`src/rtl/md_unit.sv`:
```
// Multiply/divide unit with HI/LO registers: multi-cycle signed/unsigned MULT and
// a 1-bit-per-cycle restoring divider, with busy for pipeline interlock.
module md_unit #(
    parameter int MUL_CYCLES = 5,
    parameter int DIV_CYCLES = 33
) (
    input  logic        clk,
    input  logic        reset,
    input  logic        start,
    input  logic [2:0]  op,
    input  logic [31:0] a,
    input  logic [31:0] b,
    output logic        busy,
    output logic [31:0] hi,
    output logic [31:0] lo
);
    localparam logic [2:0] OP_MULT  = 3'd0;
    localparam logic [2:0] OP_MULTU = 3'd1;
    localparam logic [2:0] OP_DIV   = 3'd2;
    localparam logic [2:0] OP_DIVU  = 3'd3;
    localparam logic [2:0] OP_MTHI  = 3'd4;
    localparam logic [2:0] OP_MTLO  = 3'd5;

    // Terminal counter values: MUL counts busy cycles, DIV counts the 32 iterations
    // and then spends one extra cycle on the sign fix.
    localparam logic [4:0] MUL_LAST = 5'(MUL_CYCLES - 1);
    localparam logic [4:0] DIV_LAST = 5'(DIV_CYCLES - 2);

    typedef enum logic [1:0] {IDLE, MUL, DIV} state_t;

    state_t      state_reg;
    logic        busy_reg;
    logic [31:0] hi_reg;
    logic [31:0] lo_reg;
    logic [4:0]  count_reg;
    logic        fix_reg;
    logic        sgn_reg;
    logic [31:0] opa_reg;
    logic [31:0] opb_reg;
    logic [31:0] rem_reg;
    logic [31:0] quo_reg;

    logic        done;
    logic        accept;
    logic [63:0] a_ext;
    logic [63:0] b_ext;
    logic [63:0] prod;
    logic [31:0] mag_b;
    logic [32:0] shifted;
    logic [32:0] diff;
    logic [31:0] mag_a_in;
    logic        q_neg;
    logic        r_neg;

    assign busy = busy_reg;
    assign hi   = hi_reg;
    assign lo   = lo_reg;

    // A new request is taken in IDLE or on the completion edge itself, so a start
    // presented during the final busy cycle chains with no gap in busy.
    assign done   = ((state_reg == MUL) && (count_reg == MUL_LAST)) ||
                    ((state_reg == DIV) && fix_reg);
    assign accept = start && ((state_reg == IDLE) || done);

    always_comb begin
        a_ext    = sgn_reg ? {{32{opa_reg[31]}}, opa_reg} : {32'd0, opa_reg};
        b_ext    = sgn_reg ? {{32{opb_reg[31]}}, opb_reg} : {32'd0, opb_reg};
        prod     = a_ext * b_ext;
        mag_b    = (sgn_reg && opb_reg[31]) ? (32'd0 - opb_reg) : opb_reg;
        shifted  = {rem_reg, quo_reg[31]};
        diff     = shifted - {1'b0, mag_b};
        mag_a_in = ((op == OP_DIV) && a[31]) ? (32'd0 - a) : a;
        q_neg    = sgn_reg && (opa_reg[31] ^ opb_reg[31]);
        r_neg    = sgn_reg && opa_reg[31];
    end

    always_ff @(posedge clk) begin
        if (reset) begin
            state_reg <= IDLE;
            busy_reg  <= 1'b0;
            hi_reg    <= 32'd0;
            lo_reg    <= 32'd0;
            count_reg <= 5'd0;
            fix_reg   <= 1'b0;
            sgn_reg   <= 1'b0;
            opa_reg   <= 32'd0;
            opb_reg   <= 32'd0;
            rem_reg   <= 32'd0;
            quo_reg   <= 32'd0;
        end else begin
            case (state_reg)
                MUL: begin
                    if (done) begin
                        hi_reg    <= prod[63:32];
                        lo_reg    <= prod[31:0];
                        state_reg <= IDLE;
                        busy_reg  <= 1'b0;
                        count_reg <= 5'd0;
                    end else begin
                        count_reg <= count_reg + 5'd1;
                    end
                end
                DIV: begin
                    if (!fix_reg) begin
                        if (!diff[32]) begin
                            rem_reg <= diff[31:0];
                            quo_reg <= {quo_reg[30:0], 1'b1};
                        end else begin
                            rem_reg <= shifted[31:0];
                            quo_reg <= {quo_reg[30:0], 1'b0};
                        end
                        if (count_reg == DIV_LAST)
                            fix_reg <= 1'b1;
                        else
                            count_reg <= count_reg + 5'd1;
                    end else begin
                        // Divide by zero returns all-ones quotient and the dividend.
                        if (opb_reg == 32'd0) begin
                            lo_reg <= 32'hFFFF_FFFF;
                            hi_reg <= opa_reg;
                        end else begin
                            lo_reg <= q_neg ? (32'd0 - quo_reg) : quo_reg;
                            hi_reg <= r_neg ? (32'd0 - rem_reg) : rem_reg;
                        end
                        state_reg <= IDLE;
                        busy_reg  <= 1'b0;
                        count_reg <= 5'd0;
                        fix_reg   <= 1'b0;
                    end
                end
                default: ;
            endcase

            if (accept) begin
                case (op)
                    OP_MULT, OP_MULTU: begin
                        sgn_reg   <= (op == OP_MULT);
                        opa_reg   <= a;
                        opb_reg   <= b;
                        state_reg <= MUL;
                        busy_reg  <= 1'b1;
                        count_reg <= 5'd0;
                    end
                    OP_DIV, OP_DIVU: begin
                        sgn_reg   <= (op == OP_DIV);
                        opa_reg   <= a;
                        opb_reg   <= b;
                        quo_reg   <= mag_a_in;
                        rem_reg   <= 32'd0;
                        state_reg <= DIV;
                        busy_reg  <= 1'b1;
                        count_reg <= 5'd0;
                        fix_reg   <= 1'b0;
                    end
                    OP_MTHI: hi_reg <= a;
                    OP_MTLO: lo_reg <= a;
                    default: ;
                endcase
            end
        end
    end
endmodule

```
`config.mk`:
```
export PLATFORM = asap7
export DESIGN_NAME = md_unit
export DESIGN_NICKNAME = d
export VERILOG_FILES = /design/src/rtl/md_unit.sv
export SDC_FILE = /design/constraint.sdc
export NUM_CORES = 2
export LEC_CHECK = 0
export ABC_CLOCK_PERIOD_IN_PS = 1810
export BUFFER_PORTS_ARGS = -buffer_cell BUFx2_ASAP7_75t_R
export CAP_MARGIN = 40
export CORE_ASPECT_RATIO = 1.2
export CORE_MARGIN = 1.2
export CORE_UTILIZATION = 50
export CORNER = TC
export CTS_CLUSTER_SIZE = 10
export DETAILED_ROUTE_END_ITERATION = 10
export PLACE_DENSITY = 0.68
export SYNTH_ARGS = -nofsm -noshare
export SYNTH_HDL_FRONTEND = slang
export SYNTH_SLANG_ARGS = --single-unit
```
`constraint.sdc`:
```
# times in ps, capacitances in fF
create_clock -name clk -period 1810 [get_ports clk]
set_input_delay 271.5 -clock clk [delete_from_list [all_inputs] [get_ports clk]]
set_output_delay 271.5 -clock clk [all_outputs]
set_load 5 [all_outputs]
```
* Yosys cells after proc, flatten, opt, wreduce, memory -nomap -nowiden *
Cells that the tools add are included.

word-level totals
  register bits = 202
  logic and storage cells = 96
  output and inout port bits = 65

operators by class
  reduce and logical (&&, ||, !) cells = 18
  add/subtract/negate cells = 6
  $mul = 1
  equality and inequality tests = 9
  bitwise gates (word level) = 1
  mux-type cells = 50

operators by type and width
  cell                                                                   count
  32-bit two-way mux                                                     23
  64-bit two-way mux                                                     2
  32-bit case mux with 2 select lines                                    2
  1-bit by 32-bit subtractor with 32-bit output, first input constant    4
  64-bit by 64-bit multiplier with 64-bit output                         1
  33-bit by 32-bit subtractor with 33-bit output                         1
  32-bit logical NOT                                                     1
  5-bit two-way mux                                                      5
  1-bit two-way mux                                                      10
  5-bit case mux with 2 select lines                                     1
  2-bit case mux with 2 select lines                                     2
  1-bit logical AND                                                      7
  3-bit by 2-bit equality test with 1-bit output, second input constant  2
  3-bit equality test, second input constant                             2
  2-bit two-way mux                                                      3
  5-bit by 1-bit adder with 5-bit output, second input constant          1
  5-bit by 3-bit equality test with 1-bit output, second input constant  1
  5-bit equality test, second input constant                             1
  1-bit case mux with 2 select lines                                     2
  2-bit AND reduction                                                    2
  2-bit OR reduction                                                     2
  4-bit OR reduction                                                     1
  3-bit by 1-bit equality test with 1-bit output, second input constant  1
  3-bit logical NOT                                                      1
  other kinds (6)                                                        7

* Logic depth before layout (Yosys ltp) *
  depth after elaboration = 8
  mapped depth = 42
  gate-level depth less buffers = 35

* Worst setup path after synthesis *
Ideal clock, no wire load.

  path type = register -> register
  start point = register sgn_reg
  end point = register hi_reg[31] (netlist: hi[31])
  cell stages (with the launch flop) = 39
  setup time = 17.4 ps
  path buffers = 9
  clock period less this slack = 1491.0 ps
  path slack = 319.0 ps
  arrival = 1473.5 ps
  cells stage by stage = DFFHQNx1 > BUFx3 > OR2x2 > BUFx2 > BUFx2 > BUFx2 > BUFx2 > BUFx2 > BUFx2 > BUFx2 > BUFx2 > NOR2x1 > FAx1 > INVx1 > FAx1 > FAx1 > INVx1 > FAx1 > [... 3 more ...] > FAx1 > INVx1 > FAx1 > XNOR2x2 > XNOR2x2 > XNOR2x2 > XNOR2x2 > XNOR2x2 > XNOR2x2 > XNOR2x2 > XNOR2x2 > XNOR2x2 > XNOR2x2 > XNOR2x2 > XNOR2x2 > OR3x1 > AND3x1 > OA21x2

on the way
  cells in the longest elaborated chain, start to end = 7
  elaborated cells between the ends (all ways) = 11
  those cells by class = mul: 1; mux: 9; reduce/logical: 1

RTL lines
  item                                                                                    line  RTL
  start: declaration                                                                      37    logic sgn_reg;
  start signal: assignment                                                                137   sgn_reg <= (op == OP_MULT);
  start signal: assignment                                                                145   sgn_reg <= (op == OP_DIV);
  branches (longest 4 deep; another with 64-bit by 64-bit multiplier with 64-bit output)  -
  32-bit case mux with 2 select lines *                                                   91    case (state_reg)
  32-bit two-way mux                                                                      135   case (op)
  32-bit two-way mux *                                                                    134   if (accept) begin
  end signal: assignment                                                                  94    hi_reg <= prod[63:32];
  end signal: assignment                                                                  120   hi_reg <= opa_reg;
  end signal: assignment                                                                  123   hi_reg <= r_neg ? (32'd0 - rem_reg) : rem_reg;
  end: declaration                                                                        33    logic [31:0] hi_reg;

Mark *: on every way between the ends.
A chain may end at the register's enable or synchronous reset.

* Worst setup path in the final report *
Ends and elaborated chain as after synthesis.

==> flow_summary_export.csv <==
group,metric,value,unit
cts,cts_buffers,24,
critical_path,crit_arrival,1646,ps
cts,cts_tree,"done",
run,drv_cap,0,
critical_path,crit_fanout,33,
critical_path,crit_path_end_kind,"flip-flop",
cells_and_area,utilization,0.511,
drt,drt_iter0_markers,1782,
cts,clk_latency,82,ps
sta,clock.fmax,0.632,GHz
floorplan,die-area,0.00197,mm2
grt,grt_use_m3,0.324,
min_path,hold_path_end,"count_reg[2]",
power_and_ir_drop,p_int,0.000606,W
grt,grt_first_pass_wirelength,36500,um
run_status,status,"finished with violations",
drt,route.detailed.drc,0,
placement,placed_cell_area,879,um2
cts,clk_pin_slew,12,ps
placement,dp_hpwl,20000,um
power_and_ir_drop,p_sw,0.000522,W
power_and_ir_drop,seqPwrFrac,0.158,
yosys,synth_nets,9456,
cells_and_area,post_layout_nonfiller_instances,8381,
critical_path,worstReg2RegEnd,"hi[31]",
yosys,synth_cells,8143,
critical_path,reg2reg_depth,30,
sta,finalCritPeriodShare,0.874,
critical_path,startpoint_type,"flip-flop",
cts,cts_buffer_depth,3,
drt,wl,25000,um
critical_path,cp_slowest_cell,"FAx1",
sta,slew_headroom,-0.0395,
drt,dr_total_vias,64700,
cells_and_area,final_common_cell,"INVx1",
power_and_ir_drop,p_comb_frac,0.660,
floorplan,ioPinCount,135,
grt,overflow,0,
sta,slew_viol_final,25,
grt,grt_use_total,0.151,
yosys,syn_area,880,um2
yosys,avgSynthCellArea,0.108,um2
sta,min_period,1582,ps
yosys,ys_ff_latch,202,
cells_and_area,mostFrequentLayoutCells,"INVx1, FAx1, NOR2x1, XNOR2x2, OR2x2",
drt,wl_per_cell,2.98,um
yosys,synth-seq-area-share,0.0669,
critical_path,crit_required,1873,ps
floorplan,core,0.00174,mm2
power_and_ir_drop,irDropWorstVdd,1720,uV
power_and_ir_drop,swShare,0.463,
power_and_ir_drop,p_leak,865,nW
cts,postCtsResizedCells,0,
cts,cts_root_buf,"BUFx16f",
grt,grt_use_m2,0.333,
grt,use_m4,0.0467,
min_path,min_from,"count_reg[2]",
sta,tightest_slew,333,ps
cells_and_area,antennaDiodeCount,0,
cts,cts_setup_buffers,0,
grt,grt_max_degree,99,
drt,firstDrtPassIters,4,
cells_and_area,final_cell_area,892,um2
yosys,synth_warnings,1,
floorplan,initial_core_util,0.504,
placement,place_inst,8336,
cells_and_area,nFillCells,9267,
sta,rsz0062_at_grt,"no",
cts,htreeDepth,1,
power_and_ir_drop,power.clock.fraction,0.182,
sta,setup_tns,0,ps
min_path,worstHoldPathType,"flip-flop to flip-flop",
floorplan,dieWidth,40.7,um
critical_path,max_stage_delay,179,ps
placement,numPortBuffers,134,
cells_and_area,area_delta_synth_final,1.37,%
floorplan,num_rows,169,
drt,vias_per_cell,7.72,
run_status,failed_checks,"slew limit",
cts,numClockSinks,202,
power_and_ir_drop,power_density,1260,mW/mm2
yosys,ys_types,41,
sta,setup_viol,0,
min_path,min_path_cells,2,
critical_path,cp_common_cell,"XNOR2x2",
cells_and_area,drive_gt1_frac,0.284,
yosys,synth_ff_type,"DFFHQNx1",
critical_path,criticalPathCategory,"flip-flop to flip-flop",
sta,hold_violations,0,
critical_path,r2r_slack,228,ps
grt,grt_pass1_vias,59600,
sta,finClkSkew,8.65,ps
drt,final_antenna_net_count,0,
critical_path,r2r-start,"sgn_reg",
floorplan,die_height,48.4,um
yosys,async_flop_share,0,
placement,gp_congestion,0.668,
cts,holdBufCountCts,0,
cells_and_area,nets,9253,
grt,busiest_layer,"M2",
==> worst max-delay path, delay by kind of cell, from the launching register on <==
family	cells	cell delay (ps)
AND/OR/NAND/NOR	6	254
AO/OA/AOI/OAI	4	91
buffers and inverters	4	168
adder cells (fa/ha/maj)	5	515
XOR/XNOR	11	392
flip-flops	1	116
==> synth_stat cells (4+ instances only) <==
cell type,instances,area share
AO21x1,246,0.024
XNOR2x2,541,0.099
AO32x1,13,0.0017
AO221x1,54,0.0089
DFFHQNx1,202,0.067
OA21x2,169,0.020
OA211x2,207,0.027
AOI21x1,15,0.0020
AND2x2,227,0.023
AO22x1,9,0.0013
MAJx2,203,0.030
NAND2x1,158,0.016
INVx1,2313,0.11
OR2x2,272,0.027
OAI21x1,66,0.0087
OR3x1,161,0.016
OA31x2,5,0.0012
OA222x2,14,0.0028
XOR2x2,267,0.049
AND5x1,15,0.0020
AOI211x1,10,0.0020
AOI22x1,6,0.00099
NOR2x1,1068,0.11
AND4x1,15,0.0017
BUFx2,452,0.037
AO31x2,6,0.0016
BUFx3,5,0.00050
AND3x1,136,0.014
FAx1,1243,0.29
XNOR2x1,4,0.00080
OA22x2,6,0.00099
OR4x1,20,0.0023
==> power groups by stage <==
stage | Sequential (W) | Combinational (W) | Clock [W]
6_report | 0.000179 | 0.000745 | 0.000205
5_1_grt | 0.000179 | 0.000770 | 0.000209
4_1_cts | 0.000178 | 0.000737 | 0.000204
3_5_place_dp | 0.000181 | 0.000736 | 0
3_3_place_gp | 0.000181 | 0.000731 | 0
2_1_floorplan | 0.000153 | 0.000671 | 0
==> worst max-delay path by stage <==
| stage | startpoint | to | cells after the start | slack (ps) |
|---|---|---|---|---|
| after global routing | sgn_reg | hi[31] | 30 | 201 |
| after floorplan | sgn_reg | hi[31] | 38 | 319 |
| after global placement | sgn_reg | hi[31] | 30 | 294 |
| final | sgn_reg | hi[31] | 30 | 228 |
| after detailed placement | sgn_reg | hi[31] | 30 | 268 |
| after CTS | sgn_reg | hi[31] | 30 | 263 |
==> layer usage <==
layer / vias up / wire length (um)
M1: 20700 / -
M5: 12 / 955
M3: 5997 / 12600
M6: 2 / 11
M2: 37400 / 7420
M7: - / 11
M4: 558 / 3950
==> final cells by class <==
cell class | instances | area (um2) | area share
clock buffers | 43 | 11.9 | 0.0133
clock inverters | 1 | 0.321 | 0.000360
inverters | 2314 | 101 | 0.114
multi-input cells | 5169 | 686 | 0.769
flip-flops and latches | 202 | 59.9 | 0.0671
well taps | 423 | 12.3 | 0.0138
repair buffers | 229 | 20.0 | 0.0224
==> logic make-up after synthesis <==
group           Yosys count  synth area share
compound gates          831             0.105
xor+xnor                812             0.148
fa+ha+maj              1446             0.319
buf+inv                2772             0.153
flops                   202            0.0669
simple gates           2080             0.209
==> stage by stage <==
step | worst slack [ps] | total power (W) | hold slack [ps]
after CTS | 263 | 0.00112 | 70.4
after global placement | 294 | 0.000912 | 68.9
after floorplan | 319 | 0.000824 | 67.1
after detailed placement | 268 | 0.000917 | 69.6
after global routing | 201 | 0.00116 | 72.8
final | 228 | 0.00113 | 70.8
(Power assumes the default switching activity.)
